### src/rtl/mbox_pkg.sv
// Shared types and helpers for the egress metadata mailbox: output word layout
// and the packing function that places the valid flag above the payload.
package mbox_pkg;

    localparam int MBOX_WORD_W    = 32;
    localparam int MBOX_VALID_BIT = 31;
    localparam int MBOX_PAYLOAD_W = MBOX_VALID_BIT;
    localparam int MBOX_STAT_W    = 16;

    typedef logic [MBOX_WORD_W-1:0] mbox_word_t;

    // An empty mailbox reads as all zeros so software never sees a stale payload.
    function automatic mbox_word_t pack_mbox(input logic valid,
                                             input logic [MBOX_PAYLOAD_W-1:0] payload);
        return valid ? {1'b1, payload} : '0;
    endfunction

endpackage

### src/rtl/sync_fifo.sv
// Synchronous FIFO with count-based full/empty; rd_data is the head as it will
// be after this cycle's push/pop so the caller can register it with no extra latency.
module sync_fifo
    import mbox_pkg::*;
#(
    parameter int  DEPTH = 16,
    parameter int  WIDTH = 31,
    localparam int PTR_W = $clog2(DEPTH),
    localparam int CNT_W = $clog2(DEPTH) + 1
) (
    input  logic             clk,
    input  logic             reset,
    input  logic             push,
    input  logic             pop,
    input  logic [WIDTH-1:0] wr_data,
    output logic [WIDTH-1:0] rd_data,
    output logic [CNT_W-1:0] count,
    output logic [CNT_W-1:0] count_next,
    output logic             full,
    output logic             empty
);

    logic [WIDTH-1:0] mem [DEPTH];
    logic [PTR_W-1:0] wr_ptr;
    logic [PTR_W-1:0] rd_ptr;
    logic [PTR_W-1:0] rd_ptr_next;
    logic             do_push;
    logic             do_pop;

    assign full    = (count == CNT_W'(DEPTH));
    assign empty   = (count == '0);
    assign do_push = push && !full;
    assign do_pop  = pop && !empty;

    // NOTE: every signal driven here gets a default first, so no path can leave it unassigned and infer a latch.
    always_comb begin
        rd_ptr_next = rd_ptr;
        count_next  = count;
        if (do_pop) begin
            rd_ptr_next = rd_ptr + PTR_W'(1);
        end
        case ({do_push, do_pop})
            2'b10:   count_next = count + CNT_W'(1);
            2'b01:   count_next = count - CNT_W'(1);
            default: count_next = count;
        endcase
    end

    // A word written this cycle that lands on the new head slot must bypass the array.
    assign rd_data = (do_push && (wr_ptr == rd_ptr_next)) ? wr_data : mem[rd_ptr_next];

    // NOTE: state registers use non-blocking assignments so every flop samples pre-edge values regardless of statement order.
    always_ff @(posedge clk) begin
        if (reset) begin
            wr_ptr <= '0;
            rd_ptr <= '0;
            count  <= '0;
        end else begin
            if (do_push) begin
                wr_ptr <= wr_ptr + PTR_W'(1);
            end
            rd_ptr <= rd_ptr_next;
            count  <= count_next;
        end
    end

    // NOTE: the storage array is deliberately not reset; count gates every read, so stale contents are never observed.
    always_ff @(posedge clk) begin
        if (do_push) begin
            mem[wr_ptr] <= wr_data;
        end
    end

endmodule

### src/rtl/egress_meta_mailbox.sv
// Egress metadata mailbox: FIFO of payloads presented as {valid, pad, payload},
// popped once per rising edge of ack_in. Drop/high-water stats built under MBOX_STATS_EN.
module egress_meta_mailbox
    import mbox_pkg::*;
#(
    parameter int  DEPTH  = 16,
    parameter int  DATA_W = 31,
    localparam int CNT_W  = $clog2(DEPTH) + 1
) (
    input  logic                   clk,
    input  logic                   reset,
    input  logic                   meta_valid,
    input  logic [DATA_W-1:0]      meta_data,
    output logic                   meta_ready,
    input  logic                   ack_in,
    output mbox_word_t             mbox_out,
    output logic [CNT_W-1:0]       count,
    output logic                   overflow,
    output logic [MBOX_STAT_W-1:0] stat_drops,
    output logic [CNT_W-1:0]       stat_hiwater
);

    logic              ack_q;
    logic              push;
    logic              pop;
    logic              rejected;
    logic              full;
    logic              empty;
    logic [DATA_W-1:0] head_next;
    logic [CNT_W-1:0]  count_next;

    // meta_ready depends only on the registered count, never on ack_in.
    assign meta_ready = !full;
    assign push       = meta_valid && meta_ready;
    assign rejected   = meta_valid && !meta_ready;
    assign pop        = ack_in && !ack_q && !empty;

    sync_fifo #(
        .DEPTH (DEPTH),
        .WIDTH (DATA_W)
    ) u_fifo (
        .clk        (clk),
        .reset      (reset),
        .push       (push),
        .pop        (pop),
        .wr_data    (meta_data),
        .rd_data    (head_next),
        .count      (count),
        .count_next (count_next),
        .full       (full),
        .empty      (empty)
    );

    always_ff @(posedge clk) begin
        if (reset) begin
            ack_q    <= 1'b0;
            mbox_out <= '0;
            overflow <= 1'b0;
        end else begin
            ack_q    <= ack_in;
            mbox_out <= pack_mbox(count_next != '0, MBOX_PAYLOAD_W'(head_next));
            if (rejected) begin
                overflow <= 1'b1;
            end
        end
    end

`ifdef MBOX_STATS_EN
    logic [MBOX_STAT_W-1:0] drops_q;
    logic [CNT_W-1:0]       hiwater_q;

    always_ff @(posedge clk) begin
        if (reset) begin
            drops_q   <= '0;
            hiwater_q <= '0;
        end else begin
            if (rejected && (drops_q != '1)) begin
                drops_q <= drops_q + MBOX_STAT_W'(1);
            end
            if (count_next > hiwater_q) begin
                hiwater_q <= count_next;
            end
        end
    end

    assign stat_drops   = drops_q;
    assign stat_hiwater = hiwater_q;
`else
    assign stat_drops   = '0;
    assign stat_hiwater = '0;
`endif

endmodule

### config.mk
export PLATFORM = ihp-sg13g2
export DESIGN_NAME = egress_meta_mailbox
export DESIGN_NICKNAME = d
export VERILOG_FILES = /design/src/rtl/mbox_pkg.sv /design/src/rtl/sync_fifo.sv /design/src/rtl/egress_meta_mailbox.sv
export SDC_FILE = /design/constraint.sdc
export NUM_CORES = 1
export LEC_CHECK = 0
export ABC_AREA = 1
export BUFFER_PORTS_ARGS = -buffer_cell sg13g2_buf_4
export CORE_ASPECT_RATIO = 1.25
export CORE_MARGIN = 20
export CORE_UTILIZATION = 40
export CTS_CLUSTER_DIAMETER = 80
export CTS_CLUSTER_SIZE = 8
export DETAILED_ROUTE_END_ITERATION = 12
export HOLD_SLACK_MARGIN = 0.05
export PLACE_DENSITY = 0.64
export SYNTH_ARGS = -nofsm -noshare
export SYNTH_HDL_FRONTEND = slang
export SYNTH_HIERARCHICAL = 1
export SYNTH_SLANG_ARGS = --single-unit
### constraint.sdc
create_clock -name clk -period 2.56 [get_ports clk]
set_input_delay 0.512 -clock clk [delete_from_list [all_inputs] [get_ports clk]]
set_output_delay 0.512 -clock clk [all_outputs]
set_load 0.01 [all_outputs]
Word-level counts from Yosys, hierarchy flattened
Memory sizes are Yosys's and may differ from the RTL's. Cells that the tools add are included.

Reductions and logical operators: 13. Muxes and demuxes: 6. Eq/ne operators: 4. $add $sub $neg: 4. Bitwise logic cells: 1.

Operators by type and width (count): 2-to-1 mux 32 bit (1); 2-to-1 mux 31 bit (1); case mux 5 bit (2 select lines) (1); adder 4 x 1 -> 4 bit (second input constant) (2); logical AND 1 bit (7); adder 5 x 1 -> 5 bit (second input constant) (1); equality test 5 bit (second input constant) (1); logical NOT 5 bit (1); nonzero test 5 bit (1); subtractor 5 x 1 -> 5 bit (second input constant) (1); equality test 4 bit (1); 2-to-1 mux 4 bit (1); logical NOT 1 bit (3); equality test 2 x 1 -> 1 bit (second input constant) (1); equality test 2 bit (second input constant) (1); 2-to-1 mux 1 bit (2); OR reduction 2 bit (1); NOT 1 bit (1).

Input bits: 35. Bits in writable memories: 496. Memories kept: 1. Output and inout bits: 60. Bits in registers: 47. Word-level logic and storage cells: 36.

Memory list: u_fifo.mem (depth 16, bits a word 31, rd ports 1, clocked after memory_dff 0, write ports 1, line sync_fifo.sv:23) `logic [WIDTH-1:0] mem [DEPTH];`.

Logic depth before layout (Yosys ltp)
Gate-level depths: netlist of the first run.

Depth in word-level cells: 9. Depth in mapped cells: 24. Mapped depth without buffers: 18.

By module
Netlist of the first run, hierarchy kept.

Modules (own cells, without submodules): sync_fifo (cells an instance 2981, times used 1, area each 48644.1 um^2); egress_meta_mailbox (cells an instance 139, times used 1, area each 2578.3 um^2).

Worst setup path after synthesis of the first run
No wires, ideal clock.

Path kind: reg2reg. Start point: register u_fifo.count[0]. End point: register mbox_out[21]. Arrival: 1.889 ns. Path slack: 0.546 ns. Buffers on the path: 7. Stages on the path, launching flop included: 22. Period minus slack after synthesis: 2.014 ns. Path through: dfrbpq_1 buf_16 nor2_2 nand3_1 buf_4 inv_1 nor3_1 nand4_1 nand2_2 buf_8 nand2_2 buf_16 buf_16 buf_16 buf_16 nand2b_2 nand3_1 nand3_1 nand3_1 a21oi_2 inv_1 nor3_2.

RTL lines: start, declared (line sync_fifo.sv:17) `output logic [CNT_W-1:0] count,`; start signal, assigned (line sync_fifo.sv:63) `count <= count_next;`; logical NOT 5 bit * (line sync_fifo.sv:31) `assign empty = (count == '0);`; net empty (line egress_meta_mailbox.sv:28) `logic empty;`; logical NOT 1 bit * (line egress_meta_mailbox.sv:36) `assign pop = ack_in && !ack_q && !empty;`; logical AND 1 bit * (line egress_meta_mailbox.sv:36); net pop (line egress_meta_mailbox.sv:25) `logic pop;`; logical AND 1 bit * (line sync_fifo.sv:33) `assign do_pop = pop && !empty;`; 2-to-1 mux 4 bit * (line sync_fifo.sv:39) `if (do_pop) begin`; branches (longest 2 deep; another with memory read (16 x 31 bit)); 2-to-1 mux 31 bit * (line sync_fifo.sv:50) `assign rd_data = (do_push && (wr_ptr == rd_ptr_next)) ? wr_data : mem[rd_ptr_next];`; net head_next[21] (line egress_meta_mailbox.sv:29) `logic [DATA_W-1:0] head_next;`; end signal, assigned (line egress_meta_mailbox.sv:61) `mbox_out <= pack_mbox(count_next != '0, MBOX_PAYLOAD_W'(head_next));`; end, declared (line egress_meta_mailbox.sv:16) `output mbox_word_t mbox_out,`.

Mark *: on every way through the listed nets, which the timed path passes. A chain may end at the register's enable or synchronous reset.

Worst setup path after layout of the first run
Start point: register u_fifo.count[3]. End point: register mbox_out[12].

Same word-level chain as after synthesis.

==> impl_metrics.csv, run 1 <==
group,metric,value,unit
outcome,run_status,"finished with violations",
outcome,failed_checks,"max-fanout violations",
floorplanning,die_x,360,µm
min_path,min-delay-start,"u_fifo/mem[4][16]",
floorplanning,dieArea,0.158,mm²
synthesis,syn_area,0.0512,mm²
floorplanning,num_rows,105,
worst_setup_path,critPathTopFamily,"simple AND/OR/NAND/NOR gates",
placement,placed_area,0.0561,mm²
routing,drt-initial-drc-count,1124,
synthesis,ys_seq_area_frac,0.519,
sta,period_needed,2.31,ns
sta,slew_headroom,0.853,
global_routing,grt_overflow_total,0,
min_path,holdCritPathClass,"reg -> reg",
synthesis,synth.avg_cell_area,16.4,µm²
clock_network,ctsHtreeMaxLevel,4,
cells_and_area,diodes,0,
global_routing,grt_pass1_wl,161,mm
worst_setup_path,cp-start-kind,"flop",
floorplanning,die_y,440,µm
sta,drv_fanout,1,
worst_setup_path,r2r-start,"u_fifo/count[3]",
worst_setup_path,crit_top_cell,"nor2_2",
routing,dr.pass1.iters,4,
sta,skew,0.0118,ns
clock_network,worstSkewPairLatency,0.34,ns
cells_and_area,drive_gt1_frac,0.130,
worst_setup_path,cp.buffers_inverters,6,
routing,routed_wl,106,mm
worst_setup_path,crit_required,2.76,ns
placement,dp_cells,3918,
worst_setup_path,crit_type,"reg -> reg",
floorplanning,io_pins,95,
routing,post-route-drc-count,0,
worst_setup_path,worstPathMaxFanout,8,
synthesis,synth_cell_types,31,
clock_network,cts-root-buf,"buf_16",
worst_setup_path,worstPathArrival,2.52,ns
routing,wl_per_cell,26.4,µm
worst_setup_path,cp-startpoint,"u_fifo/count[3]",
synthesis,ys.flop_type,"dfrbpq_1",
power_and_ir_drop,power.density,448,mW/mm²
placement,dp_hpwl,80.6,mm
clock_network,cts_hold_buf,0,
cells_and_area,finalNetCount,4044,
sta,final_hold_viol_count,0,
routing,vias,22511,
synthesis,ys_ff_latch,543,
placement,io_buffers,73,
floorplanning,initial_core_util,0.404,
placement,globalplace.congestion,0.501,
worst_setup_path,critical-path-max-stage-delay,0.23,ns
sta,fmax,432,MHz
worst_setup_path,worstPathCellList,"nor2_2 > nand3_1 > inv_1 > nor3_1 > nand3_1 > nor2_2 > nand2_2 > buf_1 > nand2_2 > buf_2 > buf_2 > buf_1 > nand3_1 > o21ai_1 > nor2_1 > nor2_2 > nor2_2 > a21oi_2 > inv_1 > nor3_1",
sta,period_share,0.904,
worst_setup_path,slowest_stage,"dfrbpq_1",
power_and_ir_drop,vdd_drop_max,10.6,mV
cells_and_area,synthToLayoutAreaGrowth,18.4,%
clock_network,clock_sinks,543,
sta,worst_pin_slew,0.368,ns
global_routing,grt_start_max_net_pins,17,
synthesis,yosysWarningCount,4,
clock_network,cts_buffer_depth,3,
clock_network,cts_tree,"done",
run,maxCapViolations,0,
cells_and_area,fin_cells,4021,
sta,hold_ws,0.282,ns
global_routing,antenna_found_initial,0,
floorplanning,nWellTaps,0,
power_and_ir_drop,leakagePower,4.46,µW
sta,setup_viol,0,
floorplanning,core_region_area,0.127,mm²
global_routing,grt.total_usage,0.0865,
routing,ant_nets,0,
global_routing,grt_pass1_vias,22640,
sta,finalWorstSetupSlack,0.247,ns
placement,place_ws,-0.0480,ns
clock_network,cts_buffers,86,
sta,slew_violations,0,
cells_and_area,stdcell_area,0.0606,mm²
synthesis,synth_cells,3120,
routing,drt-vias-per-instance,5.60,
sta,grt_setup_unrepaired,"false",
clock_network,worst_setup_hold_path_clk_slew,0.02,ns
worst_setup_path,end_kind,"flop",
## layout make-up
cell class	instances	area (µm²)
Tie cell	564	4090
Multi-Input combinational cell	2186	19700
Clock inverter	1	5.44
Timing Repair Buffer	535	5220
Fill cell	7514	66300
Sequential cell	543	26600
Inverter	93	568
Clock buffer	99	4470
## cells in the mapped netlist (10+ instances only)
| cell | instances | share of area |
|---|---|---|
| buf_2 | 111 | 0.020 |
| buf_8 | 34 | 0.016 |
| nand2_2 | 27 | 0.0057 |
| nand2b_1 | 344 | 0.061 |
| o21ai_1 | 556 | 0.098 |
| nor3_2 | 10 | 0.0032 |
| nor2_2 | 79 | 0.017 |
| nor3_1 | 30 | 0.0053 |
| nand2_1 | 546 | 0.077 |
| nand3_1 | 353 | 0.063 |
| buf_1 | 91 | 0.013 |
| a21oi_2 | 32 | 0.0091 |
| nand3b_1 | 15 | 0.0037 |
| buf_4 | 25 | 0.0071 |
| buf_16 | 34 | 0.030 |
| inv_1 | 88 | 0.0094 |
| nand2b_2 | 80 | 0.023 |
| nor2_1 | 91 | 0.013 |
| dfrbpq_1 | 543 | 0.52 |
## cells by family after synthesis
family | count (synthesis) | synth area share
xor gates and xnor gates | 8 | 0.00227
and+or+nand+nor | 1582 | 0.273
DFF | 543 | 0.519
AOI/OAI and AO/OA | 596 | 0.109
buffers and inverters | 388 | 0.0965
other | 3 | 0.000425
## sequential cells by signal, summed over array words and instances, names as in the netlist
name,cells
mbox_out,32
overflow,1
ack_q,1
u_fifo/wr_ptr,4
u_fifo/count,5
u_fifo/rd_ptr,4
u_fifo/mem,496
## placed cells by master, fill, tap and decap left out
cell type / n
a21oi_1: 8
a21oi_2: 32
buf_1: 348
buf_16: 100
buf_2: 61
buf_4: 96
buf_8: 29
dfrbpq_1: 542
dfrbpq_2: 1
inv_1: 89
inv_16: 1
inv_2: 1
inv_4: 1
inv_8: 2
nand2_1: 546
nand2_2: 27
nand2b_1: 344
nand2b_2: 80
nand3_1: 353
nand3b_1: 15
nand4_1: 1
nor2_1: 91
nor2_2: 79
nor2b_1: 4
nor2b_2: 2
nor3_1: 29
nor3_2: 11
o21ai_1: 556
tiehi: 543
tielo: 21
xnor2_1: 6
xor2_1: 2
## worst paths after layout
check | slack [ns] | cells after the start | end
setup reg to reg | 0.25 | 20 | mbox_out[12]
setup / recovery | 0.25 | 20 | mbox_out[12]
hold reg to reg | 0.28 | 2 | u_fifo/mem[4][16]
hold / removal | 0.28 | 2 | u_fifo/mem[4][16]
## worst register-to-register path, stage by stage, from the launching register on
cell and delay, ns:
dfrbpq_1 0.23, nor2_2 0.08, nand3_1 0.07, inv_1 0.04, nor3_1 0.15, nand3_1 0.15, nor2_2 0.08, nand2_2 0.08
buf_1 0.14, nand2_2 0.11, buf_2 0.17, buf_2 0.17, buf_1 0.14, nand3_1 0.10, o21ai_1 0.05, nor2_1 0.06
nor2_2 0.06, nor2_2 0.04, a21oi_2 0.06, inv_1 0.09, nor3_1 0.11
## metrics by stage
step / TNS (ns) / total power [µW] / utilization
6_report: 0 / 27200 / 0.478
2_1_floorplan: 0 / 17600 / -
3_3_place_gp: -0.0230 / 18900 / 0.442
3_5_place_dp: -0.0480 / 18900 / 0.442
5_1_grt: 0 / 28200 / 0.478
4_1_cts: 0 / 27200 / 0.477
## report_power, final
part	internal, µW	switching, µW
logic	2190	2870
registers	13400	464
clock network	5580	2700
total	21100	6030
## repair_timing
action / in CTS / in global routing
setup buffers: 0 / 3
endpoints found under the setup margin: 0 / 4
gates resized for setup: 0 / 2
## per-layer routing
metal | global-route usage | up-vias | routed length, µm
Metal2 | 0.219 | 10282 | 58400
Metal5 | 0 | - | 50
Metal3 | 0.135 | 374 | 44900
Metal1 | - | 11853 | -
Metal4 | 0.00111 | 2 | 2690
(Power assumes the default switching activity.)
==> run 2, diff against run 1 <==
--- a/config.mk
+++ b/config.mk
@@ -8,4 +8,6 @@
 export ABC_AREA = 1
 export BUFFER_PORTS_ARGS = -buffer_cell sg13g2_buf_4
+export CELL_PAD_IN_SITES_DETAIL_PLACEMENT = 1
+export CELL_PAD_IN_SITES_GLOBAL_PLACEMENT = 1
 export CORE_ASPECT_RATIO = 1.25
 export CORE_MARGIN = 20
@@ -15,5 +17,5 @@
 export DETAILED_ROUTE_END_ITERATION = 12
 export HOLD_SLACK_MARGIN = 0.05
-export PLACE_DENSITY = 0.64
+export PLACE_DENSITY_LB_ADDON = 0.1
 export SYNTH_ARGS = -nofsm -noshare
 export SYNTH_HDL_FRONTEND = slang
==> constraint.sdc (replaced) <==
create_clock -name clk -period 2.56 [get_ports clk]
set_input_delay 0.256 -clock clk [delete_from_list [all_inputs] [get_ports clk]]
set_output_delay 0.256 -clock clk [all_outputs]
set_load 0.01 [all_outputs]
==> run 2 against run 1 <==
Net effect: the flow still finishes with violations (max-fanout violations); cell area decreased by 0.48%; non-clock buffer count fell by 7; die area did not move; worst hold slack worse by 0.15 ns; count of clock-buffer cells in the layout decreased by 2; worst setup slack worse by 0.046 ns; core utilization shrank 0.23 points; fmax is 2.0% lower; first-iteration DRC count increased by 3.9%; sequential share of layout area rose by 0.21 points; largest cell class unchanged; largest power group unchanged.
==> impl_metrics.csv, run 2 (synthesis gave the netlist of run 1 again) <==
group,metric,value,unit
power_and_ir_drop,power.total,27200,µW
cells_and_area,largest_reg_flops,496,
power_and_ir_drop,leakagePower,4.13,µW
sta,setup_viol,0,
power_and_ir_drop,power.density,450,mW/mm²
sta,hold_ws,0.137,ns
floorplanning,nWellTaps,0,
clock_network,cts_tree,"done",
sta,slew_headroom,0.834,
sta,worst_pin_slew,0.417,ns
floorplanning,num_rows,105,
floorplanning,initial_core_util,0.404,
sta,fmax,424,MHz
sta,drv_fanout,1,
sta,slew_violations,0,
worst_setup_path,endpoint,"mbox_out[18]",
cells_and_area,finalNetCount,4036,
worst_setup_path,cp-start-kind,"flop",
floorplanning,io_pins,95,
clock_network,worstSkewPairLatency,0.34,ns
placement,io_buffers,73,
sta,period_share,0.922,
clock_network,cts_buffer_depth,3,
worst_setup_path,r2r_slack,0.20,ns
floorplanning,core_region_area,0.127,mm²
outcome,failed_checks,"max-fanout violations",
clock_network,cts-root-buf,"buf_16",
routing,routed_wl,123,mm
global_routing,grt_pass1_wl,184,mm
power_and_ir_drop,vdd_drop_max,14.2,mV
routing,drt-initial-drc-count,1168,
cells_and_area,drive_gt1_frac,0.128,
worst_setup_path,r2r-start,"u_fifo/count[1]",
cells_and_area,regMostFlops,"u_fifo/mem",
floorplanning,die_y,440,µm
routing,wl_per_cell,30.5,µm
global_routing,grt_overflow_total,0,
worst_setup_path,crit_type,"reg -> reg",
cells_and_area,fillers,8735,
global_routing,grt_pass1_vias,24228,
clock_network,clock_sinks,543,
floorplanning,dieArea,0.158,mm²
routing,post-route-drc-count,0,
cells_and_area,top_regs,"u_fifo/mem: 496 flops, mbox_out: 32 flops, u_fifo/count: 5 flops",
routing,drt-vias-per-instance,5.68,
min_path,holdPathStages,3,
cells_and_area,synthToLayoutAreaGrowth,17.8,%
floorplanning,die_x,360,µm
cells_and_area,final_cell_mix,"o21ai_1, nand2_1, dfrbpq_1, tiehi, nand3_1",
routing,vias,22803,
sta,skew,0.00588,ns
global_routing,grt_start_max_net_pins,17,
worst_setup_path,cp-startpoint,"u_fifo/count[1]",
clock_network,ctsHtreeMaxLevel,4,
outcome,run_status,"finished with violations",
worst_setup_path,rr_worst_depth,21,
routing,dr.pass1.iters,4,
worst_setup_path,worstPathMaxFanout,8,
clock_network,worst_setup_hold_path_clk_slew,0.02,ns
cells_and_area,diodes,0,
sta,grt_setup_unrepaired,"true",
clock_network,cts_buffers,85,
cells_and_area,layout_commonest_cell,"o21ai_1",
global_routing,antenna_found_initial,0,
worst_setup_path,crit_required,2.70,ns
worst_setup_path,end_kind,"flop",
sta,final_hold_viol_count,0,
routing,ant_nets,0,
worst_setup_path,r2r_end,"mbox_out[18]",
placement,globalplace.congestion,0.503,
sta,period_needed,2.36,ns
min_path,holdCritPathClass,"in -> reg",
worst_setup_path,worstPathArrival,2.50,ns
placement,dp_hpwl,94.0,mm
global_routing,grt.total_usage,0.0999,
run,maxCapViolations,0,
run 2: critical path: stages, from the launching register on:
cell	delay (ns)
dfrbpq_1	0.22
nor2_2	0.07
nand3_1	0.06
inv_1	0.04
nor3_1	0.10
buf_2	0.14
nand3_1	0.13
nor2_2	0.09
nand2_2	0.09
nand2_2	0.06
buf_1	0.08
buf_4	0.13
buf_8	0.10
buf_2	0.14
nand3_1	0.11
o21ai_1	0.08
nor2_2	0.06
nor2_2	0.09
nor2_2	0.05
a21oi_2	0.06
inv_1	0.04
nor3_1	0.23
run 2: layout make-up:
cell class                      instances  area (µm²)  area share
Sequential cell                       543       26600       0.441
Multi-Input combinational cell       2186       19700       0.326
Timing Repair Buffer                  528        5010      0.0830
Clock buffer                           97        4400      0.0729
Tie cell                              564        4090      0.0678
Inverter                               93         568     0.00941
Clock inverter                          1        5.44   0.0000902
run 2: timing repair:
item	in CTS	in global routing
setup buffers	3	0
pin swaps	1	1
hold buffers	3	0
endpoints found under the hold margin	4	0
cloned	0	0
setup endpoints to repair	3	26
resized for setup	0	4
run 2: through the flow:
stage	std cells	worst slack (ns)	area, µm²	TNS (ns)	utilization
after global placement	3907	0.156	55800	0	0.440
after floorplan	3681	0.546	55300	0	-
after global routing	4012	-0.0243	60300	-0.0243	0.476
final	4012	0.201	60300	0	0.476
after CTS	4012	0.107	60300	0	0.475
after detailed placement	3908	-0.0640	55800	-0.0729	0.440
run 2: worst min-delay path by stage:
stage                                 start                 to  slack [ns]
after floorplan           u_fifo/mem[0][13]  u_fifo/mem[0][13]        0.27
after global placement    u_fifo/mem[2][11]  u_fifo/mem[2][11]        0.28
after detailed placement   u_fifo/mem[8][2]   u_fifo/mem[8][2]        0.28
after CTS                      meta_data[1]   u_fifo/mem[0][1]        0.06
after global routing          meta_data[14]  u_fifo/mem[0][14]        0.07
final                          meta_data[1]   u_fifo/mem[0][1]        0.14
run 2: power breakdown:
part / internal, µW / switching (µW) / total, µW
sequential: 13400 / 464 / 13800
clock: 5500 / 2750 / 8260
combinational: 2120 / 2970 / 5090
total: 21000 / 6190 / 27200
run 2: per-layer routing:
| metal | wire, µm | global-route usage |
|---|---|---|
| Metal3 | 49300 | 0.147 |
| Metal5 | 0 | 0 |
| Metal4 | 2780 | 0.00186 |
| Metal2 | 70500 | 0.263 |
==> run 3, diff against run 2 <==
Settings changed: CTS_CLUSTER_SIZE 8 to 5, PLACE_DENSITY set to 0.66, PLACE_DENSITY_LB_ADDON 0.1 to unset.
==> run 3 against run 2 <==
Net effect: the run still ends with max-fanout violations unresolved; critical path depth increased by 1; clock power increased by 26%; flip-flop and latch count unchanged; combinational power increased by 4.9%; highest routed layer unchanged.
==> impl_metrics.csv, run 3 (synthesis gave the netlist of run 1 again) <==
group,metric,value,unit
clock_network,cts_tree,"done",
placement,place_ws,-0.124,ns
global_routing,antenna_found_initial,1,
cells_and_area,top_regs,"u_fifo/mem: 496 flops, mbox_out: 32 flops, u_fifo/count: 5 flops",
routing,vias,23289,
cells_and_area,final_cell_mix,"o21ai_1, nand2_1, dfrbpq_1, tiehi, buf_1",
cells_and_area,largest_reg_flops,496,
worst_setup_path,end_kind,"flop",
worst_setup_path,worstPathMaxFanout,7,
sta,final_hold_viol_count,0,
power_and_ir_drop,internal_power,22900,µW
placement,placed_area,0.0557,mm²
sta,finalWorstSetupSlack,0.198,ns
power_and_ir_drop,power.density,479,mW/mm²
routing,routed.top_layer,"Metal4",
cells_and_area,stdcell_area,0.0618,mm²
worst_setup_path,crit_required,2.80,ns
placement,dp_hpwl,95.0,mm
global_routing,grt_pass1_wl,184,mm
sta,hold_ws,0.130,ns
sta,grt_setup_unrepaired,"true",
floorplanning,dieArea,0.158,mm²
sta,period_needed,2.36,ns
sta,fmax,423,MHz
global_routing,grt_start_max_net_pins,17,
clock_network,worst_setup_hold_path_clk_slew,0.02,ns
floorplanning,core_region_area,0.127,mm²
sta,slew_violations,0,
power_and_ir_drop,p_comb_frac,0.180,
routing,wl_metal3,48.9,mm
run,maxCapViolations,0,
power_and_ir_drop,p_seq_frac,0.468,
power_and_ir_drop,switching_share,0.226,
cells_and_area,diodes,0,
routing,drt-vias-per-instance,5.74,
cells_and_area,drive_gt1_frac,0.133,
routing,routed_wl,123,mm
clock_network,worstSkewPairLatency,0.35,ns
clock_network,cts-root-buf,"buf_16",
power_and_ir_drop,switching_power,6690,µW
global_routing,grt.total_usage,0.100,
worst_setup_path,worstPathArrival,2.60,ns
floorplanning,io_pins,95,
placement,globalplace.congestion,0.507,
clock_network,ctsHtreeMaxLevel,4,
clock_network,cts_buffer_depth,3,
routing,wl_metal4,2.34,mm
sta,worst_pin_slew,0.511,ns
outcome,run_status,"finished with violations",
cells_and_area,synthToLayoutAreaGrowth,20.6,%
power_and_ir_drop,power.total,29600,µW
min_path,holdCritPathClass,"in -> reg",
routing,wl_metal2,72.3,mm
cells_and_area,fin_cells,4055,
cells_and_area,finalNetCount,4088,
sta,period_share,0.922,
power_and_ir_drop,clockPowerShare,0.351,
sta,slew_headroom,0.796,
placement,io_buffers,73,
worst_setup_path,critical-path-max-stage-delay,0.23,ns
power_and_ir_drop,leakagePower,4.06,µW
outcome,failed_checks,"max-fanout violations",
worst_setup_path,worstPathCellList,"nor2_2 > nand3_1 > inv_1 > nor3_2 > buf_2 > nand4_1 > nand2_2 > nand2_2 > buf_8 > buf_2 > buf_8 > buf_1 > nand2b_2 > nand3_1 > nand3_1 > nand3_1 > nand2_2 > nand2_2 > nand2_2 > inv_1 > nor3_2 > buf_8",
clock_network,cts_buffers,126,
floorplanning,die_y,440,µm
routing,ant_nets,0,
sta,setup_viol,0,
worst_setup_path,critPathTopFamily,"simple AND/OR/NAND/NOR gates",
sta,skew,0.00981,ns
worst_setup_path,slowest_stage,"dfrbpq_1",
routing,dr.pass1.iters,4,
global_routing,grt_pass1_vias,24484,
power_and_ir_drop,vdd_drop_max,9.55,mV
floorplanning,nWellTaps,0,
routing,wl_per_cell,30.5,µm
global_routing,grt_overflow_total,0,
placement,dp_cells,3913,
worst_setup_path,crit_type,"reg -> reg",
floorplanning,initial_core_util,0.404,
floorplanning,die_x,360,µm
cells_and_area,regMostFlops,"u_fifo/mem",
clock_network,clock_sinks,543,
worst_setup_path,crit_top_cell,"nand2_2",
routing,post-route-drc-count,0,
cells_and_area,layout_commonest_cell,"o21ai_1",
worst_setup_path,cp.buffers_inverters,8,
floorplanning,num_rows,105,
routing,drt-initial-drc-count,1203,
sta,drv_fanout,1,
worst_setup_path,cp-start-kind,"flop",
## run 3: worst paths after layout
| check | from | to | slack [ns] | depth (start not counted) |
|---|---|---|---|---|
| max reg2reg | u_fifo/count[3] | mbox_out[30] | 0.20 | 22 |
| max | u_fifo/count[3] | mbox_out[30] | 0.20 | 22 |
| min | meta_data[12] | u_fifo/mem[3][12] | 0.13 | 3 |
| min reg2reg | u_fifo/mem[15][28] | u_fifo/mem[15][28] | 0.28 | 2 |
## run 3: what timing repair did
item                                    in CTS  in global routing
gates resized for setup                      2                 17
pin swaps                                    2                  3
hold buffers                                 3                  0
endpoints found under the hold margin        4                  0
endpoints found under the setup margin      16                 27
setup buffers                                2                  7
## run 3: area by class of cell
class                      count  area, µm²
inverter                      93        572
multi-input combinational   2186      19700
sequential                   543      26600
timing repair buffer         539       4980
clock inverter                 1       7.26
fill                        8671      65100
tie                          564       4090
clock buffer                 129       5850
## run 3: metrics by stage
step,utilization,setup TNS (ns)
2_1_floorplan,-,0
3_3_place_gp,0.439,-0.0808
3_5_place_dp,0.439,-0.242
4_1_cts,0.486,0
5_1_grt,0.487,-0.00806
6_report,0.487,0
## run 3: per-layer routing
| metal | GRT usage | vias to the layer above |
|---|---|---|
| Metal5 | 0 | - |
| Metal4 | 0.00154 | 0 |
| Metal1 | - | 11957 |
| Metal2 | 0.268 | 11015 |
| Metal3 | 0.144 | 317 |
## run 3: power groups by stage
stage / combinational, µW / clock, µW / sequential (µW)
global placement: 5100 / 0 / 13900
CTS: 5270 / 10500 / 13900
floorplan: 3830 / 0 / 13700
detailed placement: 5230 / 0 / 13900
finish: 5340 / 10400 / 13800
global route: 5920 / 10800 / 13900
## run 3: worst min-delay path, stage by stage
cell	delay, ns
buf_4	0.06
inv_1	0.06
o21ai_1	0.07
